$ cat config.mk
export PLATFORM = ihp-sg13g2
export DESIGN_NAME = pl_mem_arbiter_flat
export DESIGN_NICKNAME = d
export VERILOG_FILES = /design/src/rtl/pl_mips_pkg.sv /design/src/rtl/pl_mem_arbiter_if.sv /design/src/rtl/pl_mem_arbiter.sv /design/src/flat_wrapper.sv
export SDC_FILE = /design/constraint.sdc
export NUM_CORES = 1
export LEC_CHECK = 0
export BUFFER_PORTS_ARGS = -buffer_cell sg13g2_buf_2
export CORE_ASPECT_RATIO = 2
export CORE_MARGIN = 22
export CORE_UTILIZATION = 35
export DETAILED_ROUTE_END_ITERATION = 8
export SYNTH_ARGS = -nofsm -noshare
export SYNTH_HDL_FRONTEND = slang
export SYNTH_SLANG_ARGS = --single-unit
$ cat constraint.sdc
create_clock -name clk -period 2.8 [get_ports clk]
set_clock_uncertainty 0.05 [all_clocks]
set_input_delay 0.28 -clock clk [delete_from_list [all_inputs] [get_ports clk]]
set_output_delay 0.28 -clock clk [all_outputs]
set_load 0.005 [all_outputs]
$ cat src/rtl/pl_mips_pkg.sv
// pl_mips_pkg: shared types and constants for the pipelined MIPS memory arbiter.
package pl_mips_pkg;
    typedef enum logic [1:0] {IDLE, IF_BUSY, DM_BUSY} arb_state_t;
    localparam logic [31:0] ARB_ERR_RDATA = '0;
endpackage

$ cat src/rtl/pl_mem_arbiter_if.sv
// pl_mem_arbiter_if: pipeline request/ack signals plus the shared memory port.
interface pl_mem_arbiter_if #(
    parameter int ADDR_W = 32,
    parameter int DATA_W = 32
);
    logic              if_req, if_ack;
    logic [ADDR_W-1:0] if_addr;
    logic [DATA_W-1:0] if_rdata;
    logic              dm_rd, dm_wr, dm_ack;
    logic [ADDR_W-1:0] dm_addr;
    logic [DATA_W-1:0] dm_wdata, dm_rdata;
    logic              stall_if, stall_mem;
    logic              mem_req, mem_we, mem_ack;
    logic [ADDR_W-1:0] mem_addr;
    logic [DATA_W-1:0] mem_wdata, mem_rdata;
    logic              bus_error;

    modport slave (
        input  if_req, if_addr, dm_rd, dm_wr, dm_addr, dm_wdata, mem_rdata, mem_ack,
        output if_rdata, if_ack, dm_rdata, dm_ack, stall_if, stall_mem,
               mem_req, mem_we, mem_addr, mem_wdata, bus_error
    );
    modport master (
        output if_req, if_addr, dm_rd, dm_wr, dm_addr, dm_wdata, mem_rdata, mem_ack,
        input  if_rdata, if_ack, dm_rdata, dm_ack, stall_if, stall_mem,
               mem_req, mem_we, mem_addr, mem_wdata, bus_error
    );
endinterface

$ cat src/rtl/pl_mem_arbiter.sv
// pl_mem_arbiter: shares one memory port between fetch and data access, with
// fetch starvation protection and a per-transaction timeout.
module pl_mem_arbiter import pl_mips_pkg::*; #(
    parameter int ADDR_W     = 32,
    parameter int DATA_W     = 32,
    parameter int STARVE_MAX = 4,
    parameter int TIMEOUT    = 16
) (
    input logic           clk,
    input logic           rst_n,
    pl_mem_arbiter_if.slave bus
);
    localparam logic [3:0] SMAX  = 4'(STARVE_MAX);
    localparam logic [7:0] TLAST = 8'(TIMEOUT - 1);
    localparam logic [DATA_W-1:0] ERR = DATA_W'(ARB_ERR_RDATA);

    arb_state_t        state, state_n;
    logic [3:0]        starve_cnt, starve_n;
    logic [7:0]        to_cnt, to_n;
    logic              mem_req, mem_req_n, mem_we, mem_we_n;
    logic [ADDR_W-1:0] mem_addr, mem_addr_n;
    logic [DATA_W-1:0] mem_wdata, mem_wdata_n, if_rdata, if_rdata_n, dm_rdata, dm_rdata_n;
    logic              if_ack, if_ack_n, dm_ack, dm_ack_n, bus_error, bus_error_n;
    logic              dm_req, if_win, done, abort;

    assign dm_req = bus.dm_rd | bus.dm_wr;
    assign if_win = bus.if_req & (~dm_req | starve_cnt == SMAX);
    // an ack on the terminal-count cycle still completes normally
    assign done   = state != IDLE & bus.mem_ack;
    assign abort  = state != IDLE & ~bus.mem_ack & to_cnt == TLAST;

    always_comb begin
        state_n     = state;
        starve_n    = starve_cnt;
        to_n        = to_cnt;
        mem_req_n   = mem_req;
        mem_we_n    = mem_we;
        mem_addr_n  = mem_addr;
        mem_wdata_n = mem_wdata;
        if_rdata_n  = if_rdata;
        dm_rdata_n  = dm_rdata;
        if_ack_n    = 1'b0;
        dm_ack_n    = 1'b0;
        bus_error_n = 1'b0;
        if (state == IDLE) begin
            to_n     = '0;
            starve_n = bus.if_req ? starve_cnt : '0;
            if (if_win) begin
                state_n    = IF_BUSY;
                mem_req_n  = 1'b1;
                mem_we_n   = 1'b0;
                mem_addr_n = bus.if_addr;
                starve_n   = '0;
            end else if (bus.dm_rd & bus.dm_wr) begin
                dm_ack_n    = 1'b1;
                bus_error_n = 1'b1;
                dm_rdata_n  = ERR;
            end else if (dm_req) begin
                state_n     = DM_BUSY;
                mem_req_n   = 1'b1;
                mem_we_n    = bus.dm_wr;
                mem_addr_n  = bus.dm_addr;
                mem_wdata_n = bus.dm_wdata;
                starve_n    = bus.if_req ? starve_cnt + 4'd1 : '0;
            end
        end else begin
            to_n = to_cnt + 8'd1;
            if (done | abort) begin
                state_n     = IDLE;
                mem_req_n   = 1'b0;
                if_ack_n    = state == IF_BUSY;
                dm_ack_n    = state == DM_BUSY;
                bus_error_n = abort;
                if_rdata_n  = state == IF_BUSY ? (abort ? ERR : bus.mem_rdata) : if_rdata;
                dm_rdata_n  = state == DM_BUSY && (abort || !mem_we) ? (abort ? ERR : bus.mem_rdata) : dm_rdata;
            end
        end
    end

    always_ff @(posedge clk or negedge rst_n) begin
        if (!rst_n) begin
            state      <= IDLE;
            starve_cnt <= '0;
            to_cnt     <= '0;
            mem_req    <= 1'b0;
            mem_we     <= 1'b0;
            mem_addr   <= '0;
            mem_wdata  <= '0;
            if_rdata   <= '0;
            dm_rdata   <= '0;
            if_ack     <= 1'b0;
            dm_ack     <= 1'b0;
            bus_error  <= 1'b0;
        end else begin
            state      <= state_n;
            starve_cnt <= starve_n;
            to_cnt     <= to_n;
            mem_req    <= mem_req_n;
            mem_we     <= mem_we_n;
            mem_addr   <= mem_addr_n;
            mem_wdata  <= mem_wdata_n;
            if_rdata   <= if_rdata_n;
            dm_rdata   <= dm_rdata_n;
            if_ack     <= if_ack_n;
            dm_ack     <= dm_ack_n;
            bus_error  <= bus_error_n;
        end
    end

    assign bus.mem_req   = mem_req;
    assign bus.mem_we    = mem_we;
    assign bus.mem_addr  = mem_addr;
    assign bus.mem_wdata = mem_wdata;
    assign bus.if_rdata  = if_rdata;
    assign bus.dm_rdata  = dm_rdata;
    assign bus.if_ack    = if_ack;
    assign bus.dm_ack    = dm_ack;
    assign bus.bus_error = bus_error;
    assign bus.stall_if  = bus.if_req & ~if_ack;
    assign bus.stall_mem = dm_req & ~dm_ack;
endmodule

$ cat src/flat_wrapper.sv
// flat-port wrapper written by rule: the top's interface ports become plain ports
module pl_mem_arbiter_flat import pl_mips_pkg::*;
#(
    parameter int ADDR_W     = 32,
    parameter int DATA_W     = 32,
    parameter int STARVE_MAX = 4,
    parameter int TIMEOUT    = 16
)
  (clk, rst_n, bus_if_req, bus_if_addr, bus_dm_rd, bus_dm_wr, bus_dm_addr, bus_dm_wdata, bus_mem_rdata, bus_mem_ack, bus_if_rdata, bus_if_ack, bus_dm_rdata, bus_dm_ack, bus_stall_if, bus_stall_mem, bus_mem_req, bus_mem_we, bus_mem_addr, bus_mem_wdata, bus_bus_error);
  pl_mem_arbiter_if #(.ADDR_W(ADDR_W), .DATA_W(DATA_W)) bus_i ();
  input logic clk;
  input logic rst_n;
  input wire logic [$bits(bus_i.if_req)-1:0] bus_if_req;
  input wire logic [$bits(bus_i.if_addr)-1:0] bus_if_addr;
  input wire logic [$bits(bus_i.dm_rd)-1:0] bus_dm_rd;
  input wire logic [$bits(bus_i.dm_wr)-1:0] bus_dm_wr;
  input wire logic [$bits(bus_i.dm_addr)-1:0] bus_dm_addr;
  input wire logic [$bits(bus_i.dm_wdata)-1:0] bus_dm_wdata;
  input wire logic [$bits(bus_i.mem_rdata)-1:0] bus_mem_rdata;
  input wire logic [$bits(bus_i.mem_ack)-1:0] bus_mem_ack;
  output wire logic [$bits(bus_i.if_rdata)-1:0] bus_if_rdata;
  output wire logic [$bits(bus_i.if_ack)-1:0] bus_if_ack;
  output wire logic [$bits(bus_i.dm_rdata)-1:0] bus_dm_rdata;
  output wire logic [$bits(bus_i.dm_ack)-1:0] bus_dm_ack;
  output wire logic [$bits(bus_i.stall_if)-1:0] bus_stall_if;
  output wire logic [$bits(bus_i.stall_mem)-1:0] bus_stall_mem;
  output wire logic [$bits(bus_i.mem_req)-1:0] bus_mem_req;
  output wire logic [$bits(bus_i.mem_we)-1:0] bus_mem_we;
  output wire logic [$bits(bus_i.mem_addr)-1:0] bus_mem_addr;
  output wire logic [$bits(bus_i.mem_wdata)-1:0] bus_mem_wdata;
  output wire logic [$bits(bus_i.bus_error)-1:0] bus_bus_error;
  assign bus_i.if_req = bus_if_req;
  assign bus_i.if_addr = bus_if_addr;
  assign bus_i.dm_rd = bus_dm_rd;
  assign bus_i.dm_wr = bus_dm_wr;
  assign bus_i.dm_addr = bus_dm_addr;
  assign bus_i.dm_wdata = bus_dm_wdata;
  assign bus_i.mem_rdata = bus_mem_rdata;
  assign bus_i.mem_ack = bus_mem_ack;
  assign bus_if_rdata = bus_i.if_rdata;
  assign bus_if_ack = bus_i.if_ack;
  assign bus_dm_rdata = bus_i.dm_rdata;
  assign bus_dm_ack = bus_i.dm_ack;
  assign bus_stall_if = bus_i.stall_if;
  assign bus_stall_mem = bus_i.stall_mem;
  assign bus_mem_req = bus_i.mem_req;
  assign bus_mem_we = bus_i.mem_we;
  assign bus_mem_addr = bus_i.mem_addr;
  assign bus_mem_wdata = bus_i.mem_wdata;
  assign bus_bus_error = bus_i.bus_error;
  pl_mem_arbiter #(.ADDR_W(ADDR_W), .DATA_W(DATA_W), .STARVE_MAX(STARVE_MAX), .TIMEOUT(TIMEOUT)) u_core (.clk(clk), .rst_n(rst_n), .bus(bus_i));
endmodule
* Yosys cells after proc, flatten, opt, wreduce, memory -nomap -nowiden
Cells that the tools add are included.
** Operators by class
- Bitwise logic cells :: 17
- Reduce and logical (&&, ||, !) cells :: 13
- Multiplexer cells :: 36
- Eq/ne operators :: 9
- Add/sub/neg operators :: 2
** Operators with widths (count)
- two-way mux 32 bit :: 9
- two-way mux 4 bit :: 5
- two-way mux 1 bit :: 16
- two-way mux 2 bit :: 5
- AND reduction 3 bit :: 3
- adder 8 x 1 -> 8 bit (second input constant) :: 1
- equality test 8 x 4 -> 1 bit (second input constant) :: 1
- two-way mux 8 bit :: 1
- AND reduction 4 bit :: 2
- nonzero test 2 bit :: 4
- bitwise AND 1 bit :: 7
- NOT 1 bit :: 7
- adder 4 x 1 -> 4 bit (second input constant) :: 1
- equality test 4 x 3 -> 1 bit (second input constant) :: 1
- != test 2 bit (second input constant) :: 2
- != test 3 x 1 -> 1 bit (second input constant) :: 1
- != test 3 x 2 -> 1 bit (second input constant) :: 1
- OR 1 bit :: 3
- equality test 2 x 1 -> 1 bit (second input constant) :: 1
- equality test 2 bit (second input constant) :: 1
- logical NOT 2 bit :: 1
- != test 2 x 1 -> 1 bit (second input constant) :: 1
- logical AND 1 bit :: 1
- logical NOT 1 bit :: 1
- logical OR 1 bit :: 1
** Storage, ports and cells
- Logic and storage cells :: 89
- Output and inout bits :: 135
- Register bits :: 147
- Bits of input ports :: 134

* Logic depth before layout (Yosys ltp)
Gate-level depths: netlist (run 1).
- Word-level depth :: 8
- Mapped depth :: 8
- Mapped depth without buffers :: 5

* Worst setup path before layout (run 1)
OpenSTA, ideal clock, no wires.
- Kind :: input -> register
- Start :: input port bus_dm_rd
- End :: register u_core.mem_addr[10] (netlist: u_core.bus.mem_addr[10])
- Arrival :: 1.068 ns
- Buffers on the path :: 3
- Path slack :: 1.561 ns
- Stages on the path :: 8
- Required time :: 2.628 ns
- Setup time :: 0.122 ns
- Path through :: nor2_1 > a21o_2 > nand2_2 > buf_4 > o21ai_1 > buf_8 > buf_16 > mux2_1
** On the way
- Word-level cells in the longest chain between the ends :: 6
- Elaborated cells between the ends (all ways) :: 9
- Those cells by class :: 1 x eq/ne; 1 x mux; 5 x bitwise; 2 x reduce/logical
** RTL lines
- start: declaration :: RTL line flat_wrapper.sv:15 : input wire logic [$bits(bus_i.dm_rd)-1:0] bus_dm_rd;
- OR 1 bit :: RTL line pl_mem_arbiter.sv:26 : assign dm_req = bus.dm_rd | bus.dm_wr;
- NOT 1 bit :: RTL line pl_mem_arbiter.sv:27 : assign if_win = bus.if_req & (~dm_req | starve_cnt == SMAX);
- OR 1 bit :: RTL line pl_mem_arbiter.sv:27
- bitwise AND 1 bit :: RTL line pl_mem_arbiter.sv:27
- != test 2 x 1 -> 1 bit (no source line) / nonzero test 2 bit (equally long branches)
- AND reduction 3 bit (no source line)
- end signal: assignment :: RTL line pl_mem_arbiter.sv:100 : mem_addr <= mem_addr_n;
- end: declaration :: RTL line pl_mem_arbiter.sv:21 : logic [ADDR_W-1:0] mem_addr, mem_addr_n;
Parallel ways exist; a longest one is shown, timed or not.
A chain may end at the register's enable or synchronous reset.

* Worst setup path in the final report (run 1)
- Start :: register u_core.starve_cnt[2]
- End :: register u_core.mem_addr[29] (netlist: u_core.bus.mem_addr[29])
** On the way
- Word-level cells in the longest chain between the ends :: 5
- Elaborated cells between the ends (all ways) :: 7
- Those cells by class :: 2 x eq/ne; 1 x mux; 2 x bitwise; 2 x reduce/logical
** RTL lines
- start: declaration :: RTL line pl_mem_arbiter.sv:18 : logic [3:0] starve_cnt, starve_n;
- start signal: assignment :: RTL line pl_mem_arbiter.sv:96 : starve_cnt <= starve_n;
- equality test 4 x 3 -> 1 bit (*) :: RTL line pl_mem_arbiter.sv:27
- OR 1 bit (*) :: RTL line pl_mem_arbiter.sv:27
- bitwise AND 1 bit (*) :: RTL line pl_mem_arbiter.sv:27
- != test 2 x 1 -> 1 bit (no source line) / nonzero test 2 bit (equally long branches)
- AND reduction 3 bit (no source line)
Every way passes the cells marked *; elsewhere a longest branch is shown, timed or not.

==> metrics, run 1 <==
status=finished with violations; violated checks=max-fanout violations; Data required, critical path=around 3.0 ns; post-CTS setup buffer count=0; critical path class=flip-flop to flip-flop; Final Setup Violations=0; # Taps=0; initial antenna violation count=0; global route overflow=0; Synth Register Bits=147; Syn Nets=between 600 and 700; share of layout cells above drive strength 1=36.3%; FILL cells=1978; Worst Path Arrival=around 2 ns; post-DP HPWL=approximately 23 mm; TNS Setup=0 ns; DP Cell Count=between 800 and 900; CTS max path bufs=3; Gate Count Post-Synth=around 550; worst skew pair latency=between 0.3 and 0.4 ns; Final Worst Setup Slack=roughly 1 ns; largest fanout on the critical path=8; post-route ant nets=0; f_max=554 MHz; Max-slew headroom=between 80% and 90%; Period minus WS final=1.81 ns; Clock power frac=between 20 and 30%; P_leak=between 1 and 1.5 uW; Remaining DRCs=0; yosys warns=1; master of the slowest instance on the critical path=o21ai_1; final antenna diode count=0; largest net degree at the start of global routing=17; Post-Route WL=between 20 and 30 mm; CORE AREA=around 34000 um^2; distinct cell type count after synthesis=33; internal cell power=6830 uW; most frequent CP cell=buf_1; Slew @ Worst Pin=0.485 ns; CTS Hold Bufs=0; Initial DRC Count=~190; Storage cell area=between 7000 and 8000 um^2; fin. max-slew vios=0; Max-Cap Viols=0; via density per instance=5.52; final hold vios=0; Clk pin slew, worst setup/hold paths=~0.03 ns; final cell utilization of the core=46.3%; Startpoint Class=flip-flop; Power Density=approximately 550 nW/um^2; Buf/Inv on CP=2; io pins=269; area delta synth->final=30.7%; first-pass GRT wire length=roughly 42 mm; Multi-input gate area=around 4100 um^2; wire length per cell=~31 um; Vias=around 5000; row count=69; max-fanout violation count=1; CTS tree=built; NumNets Final=~1000; Post-CTS Resized=0; Initial DRT Pass Iterations=4; root buffer cell=buf_8; Buffers on Ports=268; vias in the first global route=about 5500; Num CTS Buffers=49; Gate power share=roughly 20%; CP cell instances=nor2b_2 -> a21o_2 -> nand2_2 -> o21ai_1 -> buf_1 -> buf_1 -> mux2_1; Avg Synthesized Cell Area=~22 um^2; Die Ht=roughly 310 um; peak supply drop=about 7.5 mV; Final GP Congestion=0.608; Seq/Total Area, Yosys=59.5%; H-tree depth=5; Psw=approximately 1800 uW; Num Clock Sinks=between 100 and 150; Post-Layout Cell Count=roughly 910; CP max stage delay=between 0.4 and 0.5 ns; Switching Share=21.3%; period utilization=~64%; cell family with most CP delay=compound AO/OA/AOI/OAI gates; Mapped Area=about 12000 um^2; Initial Util=a little over a third; Die Area=~54000 um^2; dpl ws=roughly 0.89 ns; nature of the critical path endpoint=flip-flop; Tot GR Track Use=under 10%; RSZ-0062 raised after global routing=false; sequential power share=approximately half; die extent in x=between 150 and 200 um; type of the tightest min-delay check=primary input to flip-flop
path summary, 6_finish.rpt:
kind / start / depth (start not counted) / slack (ns) / to
max in group asynchronous: rst_n / 4 / 1.78 / u_core.bus.dm_rdata[1]
max reg2reg: u_core.starve_cnt[2] / 7 / 0.99 / u_core.bus.mem_addr[29]
min in group asynchronous: rst_n / 1 / 0.14 / u_core.bus.mem_addr[14]
min: bus_mem_rdata[31] / 3 / 0.05 / u_core.bus.if_rdata[31]
max: u_core.starve_cnt[2] / 7 / 0.99 / u_core.bus.mem_addr[29]
min reg2reg: u_core.bus.if_rdata[31] / 2 / 0.23 / u_core.bus.if_rdata[31]
placed cells by master (no fill, tap or decap), types with 16 or more instances in the layout:
master	n
a21oi_1	33
buf_1	65
buf_16	16
buf_2	270
buf_8	33
dfrbpq_1	147
inv_1	17
mux2_1	96
nand2_1	106
nand2b_1	34
nor2_1	16
o21ai_1	37
cell usage after synthesis:
master	count	area, um^2
buf_16	4	181
mux2_1	96	1740
a21oi_1	33	299
nand3_1	5	45.4
nor2b_2	1	12.7
buf_2	4	36.3
nand4_1	3	32.7
dfrbpq_1	147	7200
buf_1	2	14.5
a21o_1	2	25.4
nor3_2	1	16.3
and2_1	1	9.07
or3_1	1	12.7
o21ai_1	37	336
nand2_1	106	769
xor2_1	9	131
and2_2	1	10.9
or4_1	1	14.5
nand2_2	1	10.9
buf_8	19	448
a21oi_2	4	58.1
xnor2_1	3	43.5
a21o_2	1	14.5
nor2_1	16	116
and3_1	1	12.7
inv_1	4	21.8
or2_1	1	9.07
buf_4	8	116
nor2b_1	2	18.1
or2_2	1	10.9
nor2_2	1	10.9
nor3_1	1	9.07
nand2b_1	34	308
registers in the layout (all words and copies together) (netlist names):
| register | count |
|---|---|
| u_core.bus.dm_ack | 1 |
| u_core.bus.bus_error | 1 |
| u_core.bus.mem_wdata | 32 |
| u_core.bus.mem_req | 1 |
| u_core.bus.mem_addr | 32 |
| u_core.bus.dm_rdata | 32 |
| u_core.bus.if_rdata | 32 |
| u_core.state | 2 |
| u_core.to_cnt | 8 |
| u_core.bus.mem_we | 1 |
| u_core.bus.if_ack | 1 |
| u_core.starve_cnt | 4 |
through the flow:
stage          power [uW]  cell area (um^2)  hold slack (ns)
2_1_floorplan        5320             12100            0.220
5_1_grt              9090             15800          0.00459
4_1_cts              8780             15800          0.00927
3_3_place_gp         6270             14200            0.221
6_report             8680             15800           0.0495
3_5_place_dp         6290             14200            0.226
worst register-to-register path, stage delays in order, from the launching register on:
cell	delay, ns
dfrbpq_1	0.20
nor2b_2	0.15
a21o_2	0.14
nand2_2	0.11
o21ai_1	0.43
buf_1	0.18
buf_1	0.21
mux2_1	0.22
area by class of cell:
class                      count  share of cell area (%)
sequential                   147                    45.5
multi-input combinational    363                    25.8
clock buffer                  49                    9.51
timing repair buffer         336                    18.6
inverter                       4                   0.138
clock inverter                13                   0.448
cell families after synthesis:
family | Yosys count | share of synthesized area, %
AND/OR/NAND/NOR | 178 | 11.8
XOR/XNOR | 12 | 1.44
flip-flops | 147 | 59.5
multiplexers | 96 | 14.4
buffers and inverters | 41 | 6.76
AO/OA/AOI/OAI | 77 | 6.06
per-layer routing:
layer / up-vias / GRT usage [%] / wire length (um)
Metal5: - / 0 / 0
Metal4: 0 / 0 / 250
Metal3: 44 / 11.7 / 13700
Metal1: 2687 / - / -
Metal2: 2301 / 17.4 / 14600
power by group through the flow:
stage / Combinational, uW / Clock (uW) / Sequential (uW)
6_report: 1770 / 2450 / 4450
4_1_cts: 1820 / 2490 / 4470
2_1_floorplan: 880 / 0 / 4440
3_3_place_gp: 1800 / 0 / 4470
3_5_place_dp: 1820 / 0 / 4470
5_1_grt: 1960 / 2590 / 4540
Power figures use the tool's default switching activity.
==> run 2: changes to the inputs <==
--- a/config.mk
+++ b/config.mk
@@ -5,6 +5,7 @@
 export SDC_FILE = /design/constraint.sdc
 export NUM_CORES = 1
 export LEC_CHECK = 0
+export ABC_AREA = 1
 export BUFFER_PORTS_ARGS = -buffer_cell sg13g2_buf_2
 export CORE_ASPECT_RATIO = 2
 export CORE_MARGIN = 22
==> constraint.sdc (replaced) <==
create_clock -name clk -period 1.6 [get_ports clk]
set_clock_uncertainty 0.05 [all_clocks]
set_input_delay 0.16 -clock clk [delete_from_list [all_inputs] [get_ports clk]]
set_output_delay 0.16 -clock clk [all_outputs]
set_load 0.005 [all_outputs]
==> metrics, run 2 <==
Post-synth top flop=dfrbpq_1; Max-slew headroom=between 90 and 100%; vias in the first global route=6560; Post-Route WL=~33 mm; Seq/Total Area, Yosys=59.5%; critical path class=flip-flop to flip-flop; Remaining DRCs=0; Period minus WS final=roughly 1.5 ns; largest net degree at the start of global routing=17; Tot GR Track Use=8.22%; final hold vios=0; final antenna diode count=0; yosys warns=1; io pins=approximately 270; Switching Share=about a quarter; via density per instance=between 5 and 6; NumNets Final=1313; row count=69; crit path launch=u_core.starve_cnt[0]; Post-Layout Cell Count=1190; Gate power share=between 20% and 30%; Startpoint Class=flip-flop; sequential power share=47.6%; internal cell power=between 10000 and 15000 uW; Num Clock Sinks=~150; max-fanout violation count=1; Data required, critical path=between 1.5 and 2 ns; crit path to=u_core.bus.mem_addr[21]; CORE AREA=roughly 34000 um^2; die extent in x=about 180 um; Initial DRC Count=around 240; DP Cell Count=between 1000 and 1500; peak supply drop=approximately 13 mV; first-pass GRT wire length=between 40 and 50 mm; Gate Count Post-Synth=between 600 and 700; root buffer cell=buf_8; fin. max-slew vios=0; Synth Register Bits=147; Final GP Congestion=a little under 0.6; Multi-input gate area=around 4300 um^2; share of layout cells above drive strength 1=37.2%; FILL cells=1788; P_leak=1.14 uW; Synth area leaders=dfrbpq_1 (59%), nand2_2 (5.9%), nor2_1 (5.4%), o21ai_1 (5.1%), mux2_1 (4.8%); Reg2Reg Setup Slack=0.12 ns; wire length per cell=~27 um; RSZ-0062 raised after global routing=false; Avg Synthesized Cell Area=18.2 um^2; post-DP HPWL=about 24 mm; global route overflow=0; Vias=6198; Initial Util=35.4%; H-tree depth=5; Num CTS Buffers=slightly below 50; final cell utilization of the core=a little under three fifths; Initial DRT Pass Iterations=4; post-route ant nets=0; Syn Nets=800; nature of the critical path endpoint=flip-flop; Die Area=around 54000 um^2; most frequent cells in the layout=buf_2 (298), dfrbpq_1 (147), dlygate4sd3_1 (125), nor2_1 (90), nand2_1 (80); Commonest cells post-synth=dfrbpq_1 (147), nor2_1 (90), nand2_1 (80), o21ai_1 (68), nand2_2 (66); Power Density=approximately 860 nW/um^2; reg-to-reg startpoint=u_core.starve_cnt[0]; violated checks=max-fanout violations; Storage cell area=roughly 7000 um^2; # Taps=0; Slew @ Worst Pin=0.231 ns; period utilization=between 90% and 100%; Worst Reg-to-Reg Cells=10; Clock power frac=about a quarter; status=finished with violations; area leader, netlist=dfrbpq_1; CTS max path bufs=3; Worst Path Arrival=between 1.5 and 2 ns; Clk pin slew, worst setup/hold paths=0.03 ns; distinct cell type count after synthesis=22; most common cell in the netlist=dfrbpq_1; Mapped Area=~12000 um^2; share of Yosys cell area claimed by the top area cell type=between 50% and 60%; Buffers on Ports=268; CTS tree=built; worst reg2reg endpoint=u_core.bus.mem_addr[21]; f_max=674 MHz; Final Setup Violations=0; initial antenna violation count=0; most common cell after layout, fill and taps aside=buf_2; Max-Cap Viols=0; largest fanout on the critical path=7; area delta synth->final=55.5%; type of the tightest min-delay check=primary input to flip-flop; worst skew pair latency=~0.37 ns; Psw=around 3800 uW; Die Ht=approximately 310 um
==> run 2: changes by cell type in the layout (fill, tap and decap cells not counted), moves of 30 or more <==
| cell | delta |
|---|---|
| dlygate4sd3_1 | +125 |
| nor2_1 | +74 |
| nand2_2 | +65 |
| mux2_1 | -64 |
| o21ai_1 | +31 |
| nand3_1 | +30 |
==> run 2: critical path, cell delays in order, from the launching register on <==
cell and delay [ns]:
dfrbpq_1 0.19, nor2_1 0.09, nand2_1 0.07, nand2_1 0.05, nand2_1 0.07, buf_2 0.13, buf_1 0.14, nand2b_1 0.06
o21ai_1 0.04, dlygate4sd3_1 0.38, o21ai_1 0.09
==> run 2: logic make-up (layout without fill, tap and decap cells) <==
family / Yosys count / in the layout / synth area share (%)
AO/OA/AOI/OAI: 101 / 101 / 7.57
buffers and inverters: 63 / 587 / 5.35
flip-flops: 147 / 147 / 59.5
multiplexers: 32 / 32 / 4.80
AND/OR/NAND/NOR: 323 / 323 / 22.8
==> run 2: how the worst min path moves through the flow <==
stage / cells past startpoint / slack (ns) / start / endpoint
final: 4 / 0.02 / bus_dm_addr[23] / u_core.bus.mem_addr[23]
after global routing: 3 / 0.005 / bus_if_addr[30] / u_core.bus.mem_addr[30]
after CTS: 4 / 0.0008 / bus_dm_addr[28] / u_core.bus.mem_addr[28]
after detailed placement: 2 / 0.23 / u_core.bus.dm_rdata[16] / u_core.bus.dm_rdata[16]
after global placement: 1 / 0.22 / u_core.to_cnt[0] / u_core.to_cnt[0]
after floorplan: 0 / 0.21 / rst_n / u_core.bus.bus_error
==> run 2: cell type report <==
class                      count  area share, %
inverter                      18          0.540
sequential                   147           38.2
clock buffer                  49           7.99
multi-input combinational    456           22.6
timing repair buffer         507           30.2
clock inverter                13          0.376
==> run 2: layer usage <==
metal   GRT usage, %  up-vias  wire (um)
Metal1             -     3337          -
Metal2          22.0     2776      18600
Metal3          12.0       85      13500
Metal4         0.118        0        537
Metal5             0        -          0
==> run 2: timing repair <==
action	4_1_cts	5_1_grt
hold buffers	125	0
setup endpoints to repair	8	44
endpoints found under the hold margin	114	0
resized for setup	1	5
pin swaps	0	1
setup buffers	0	2
==> run 2: power groups by stage <==
stage / Sequential [uW] / Combinational, uW / Clock (uW)
floorplan: 7680 / 1850 / 0
global placement: 7750 / 3960 / 0
detailed placement: 7760 / 4040 / 0
CTS: 7740 / 4250 / 4350
global route: 7860 / 4650 / 4530
finish: 7720 / 4220 / 4290
==> run 2: stage by stage <==
| step | hold WS (ns) | total power (uW) | setup slack (ns) | area [um^2] | TNS [ns] |
|---|---|---|---|---|---|
| global placement | 0.221 | 11700 | 0.0858 | 15200 | 0 |
| CTS | 0.000824 | 16300 | 0.0332 | 18800 | 0 |
| global route | 0.00528 | 17000 | 0.0132 | 18800 | 0 |
| floorplan | 0.207 | 9530 | 0.391 | 12100 | 0 |
| detailed placement | 0.228 | 11800 | -0.102 | 15200 | -0.753 |
| finish | 0.0191 | 16200 | 0.117 | 18800 | 0 |
==> run 3: changes to the inputs <==
--- a/config.mk
+++ b/config.mk
@@ -7,9 +7,10 @@
 export LEC_CHECK = 0
 export ABC_AREA = 1
 export BUFFER_PORTS_ARGS = -buffer_cell sg13g2_buf_2
-export CORE_ASPECT_RATIO = 2
+export CORE_ASPECT_RATIO = 1.4
 export CORE_MARGIN = 22
 export CORE_UTILIZATION = 35
+export CTS_CLUSTER_DIAMETER = 150
 export DETAILED_ROUTE_END_ITERATION = 8
 export SYNTH_ARGS = -nofsm -noshare
 export SYNTH_HDL_FRONTEND = slang
==> metrics, run 3 (same netlist as run 2, synthesis figures left out) <==
status=finished with violations; violated checks=max-fanout violations; nature of the critical path endpoint=flip-flop; Multi-input gate area=4260 um^2; post-CTS setup buffer count=0; peak supply drop=approximately 14 mV; largest fanout on the critical path=8; Period minus WS final=about 1.5 ns; most common cell after layout, fill and taps aside=buf_2; NumNets Final=~1300; crit path launch=bus_dm_wr; period utilization=91.4%; Die Ht=roughly 260 um; Buffers on Ports=about 270; type of the tightest min-delay check=primary input to flip-flop; most frequent CP cell=buf_1; Worst Path Arrival=around 1.7 ns; Slew @ Worst Pin=approximately 0.24 ns; Post-Route WL=33.5 mm; Final Setup Violations=0; final antenna diode count=0; FILL cells=approximately 1800; Vias=roughly 6300; CORE AREA=about 34000 um^2; Initial DRT Pass Iterations=4; Max-slew headroom=between 90 and 100%; CTS tree=built; row count=slightly below 60; WL Metal3=roughly 15 mm; Data required, critical path=between 1.5 and 2 ns; vias in the first global route=about 6800; largest net degree at the start of global routing=17; master of the slowest instance on the critical path=dlygate4sd3_1; Power Density=862 nW/um^2; fin. max-slew vios=0; CP cell instances=dlygate4sd3_1 -> buf_2 -> nor2_1 -> inv_1 -> nand2_1 -> nand2_1 -> buf_1 -> buf_1 -> buf_1 -> nand2b_1 -> o21ai_1 -> o21ai_1; H-tree depth=5; Tot GR Track Use=between 8 and 9%; Num CTS Buffers=49; global route overflow=0; initial antenna violation count=0; Initial Util=35.2%; Clk pin slew, worst setup/hold paths=roughly 0.030 ns; Metal2 wire length=17.7 mm; share of layout cells above drive strength 1=a little over a third; via density per instance=between 5 and 6; critical path class=primary input to flip-flop; post-route ant nets=0; max-fanout violation count=1; Initial DRC Count=330; DR top layer=Metal4; CTS max path bufs=3; routed wl Metal4=about 1.1 mm; WHS=about 0.024 ns; io pins=269; most frequent cells in the layout=buf_2 (288), dfrbpq_1 (147), dlygate4sd3_1 (125), nor2_1 (90), buf_1 (84); first-pass GRT wire length=49.1 mm; CP max stage delay=roughly 0.37 ns; P_leak=1.17 uW; Num Clock Sinks=147; worst skew pair latency=roughly 0.37 ns; root buffer cell=buf_8; Remaining DRCs=0; RSZ-0062 raised after global routing=false; Die Area=between 50000 and 60000 um^2; Max-Cap Viols=0; reg-to-reg startpoint=u_core.to_cnt[0]; Storage cell area=7200 um^2; Final GP Congestion=0.581; TNS Setup=0 ns; Startpoint Class=primary input; f_max=684 MHz; die extent in x=slightly above 200 um; post-DP HPWL=23.8 mm; final hold vios=0; area delta synth->final=52.8%; # Taps=0; final cell utilization of the core=between 50 and 60%; Hold Startpoint=bus_if_addr[22]; wire length per cell=approximately 28 um
-- run 3: changes by cell type in the layout (fill, tap and decap cells not counted) --
cell and change:
buf_1 +25, buf_16 -1, buf_2 -10, buf_4 -10
buf_8 -10
-- run 3: worst paths after layout --
check                                           end  slack [ns]  cells past startpoint
hold / removal              u_core.bus.mem_addr[22]        0.02                      3
min in group asynchronous  u_core.bus.mem_wdata[29]        0.39                      2
setup reg to reg            u_core.bus.if_rdata[24]        0.18                     12
hold reg to reg             u_core.bus.dm_rdata[27]        0.24                      2
setup / recovery             u_core.bus.mem_addr[3]        0.14                     12
max in group asynchronous          u_core.to_cnt[0]        0.62                      4
-- run 3: area by class of cell --
type / count / area share [%]
clock inverter: 13 / 0.383
inverter: 18 / 0.549
multi-input combinational: 456 / 23.0
sequential: 147 / 38.9
timing repair buffer: 501 / 29.0
clock buffer: 49 / 8.13
-- run 3: critical path: cells and delay by family --
family	cells	cell delay [ns]
buf+inv	6	0.99
simple gates	4	0.33
compound gates	2	0.15
-- run 3: metrics by stage --
stage                     total power (uW)  instance area, um^2  instances  worst slack [ns]
final                                15900                18500       1184             0.138
after global routing                 16700                18500       1184            0.0211
after CTS                            16000                18500       1183             0.130
after detailed placement             11500                14900        997             0.129
after global placement               11400                14900        995             0.115
after floorplan                       9530                12100        666             0.391
-- run 3: per-layer routing --
metal	track usage (%)	vias to the layer above
Metal4	0.142	0
Metal1	-	3323
Metal2	21.1	2885
Metal3	12.9	122
Metal5	0	-
-- run 3: power breakdown --
group / switching (uW) / internal, uW / total [uW]
combinational: 1910 / 2000 / 3910
clock: 1320 / 2990 / 4310
sequential: 559 / 7160 / 7720
-- run 3: timing repair --
action | 4_1_cts | 5_1_grt
hold buffers | 124 | 1
endpoints found under the setup margin | 0 | 6
endpoints found under the hold margin | 118 | 3
gates resized for setup | 0 | 2
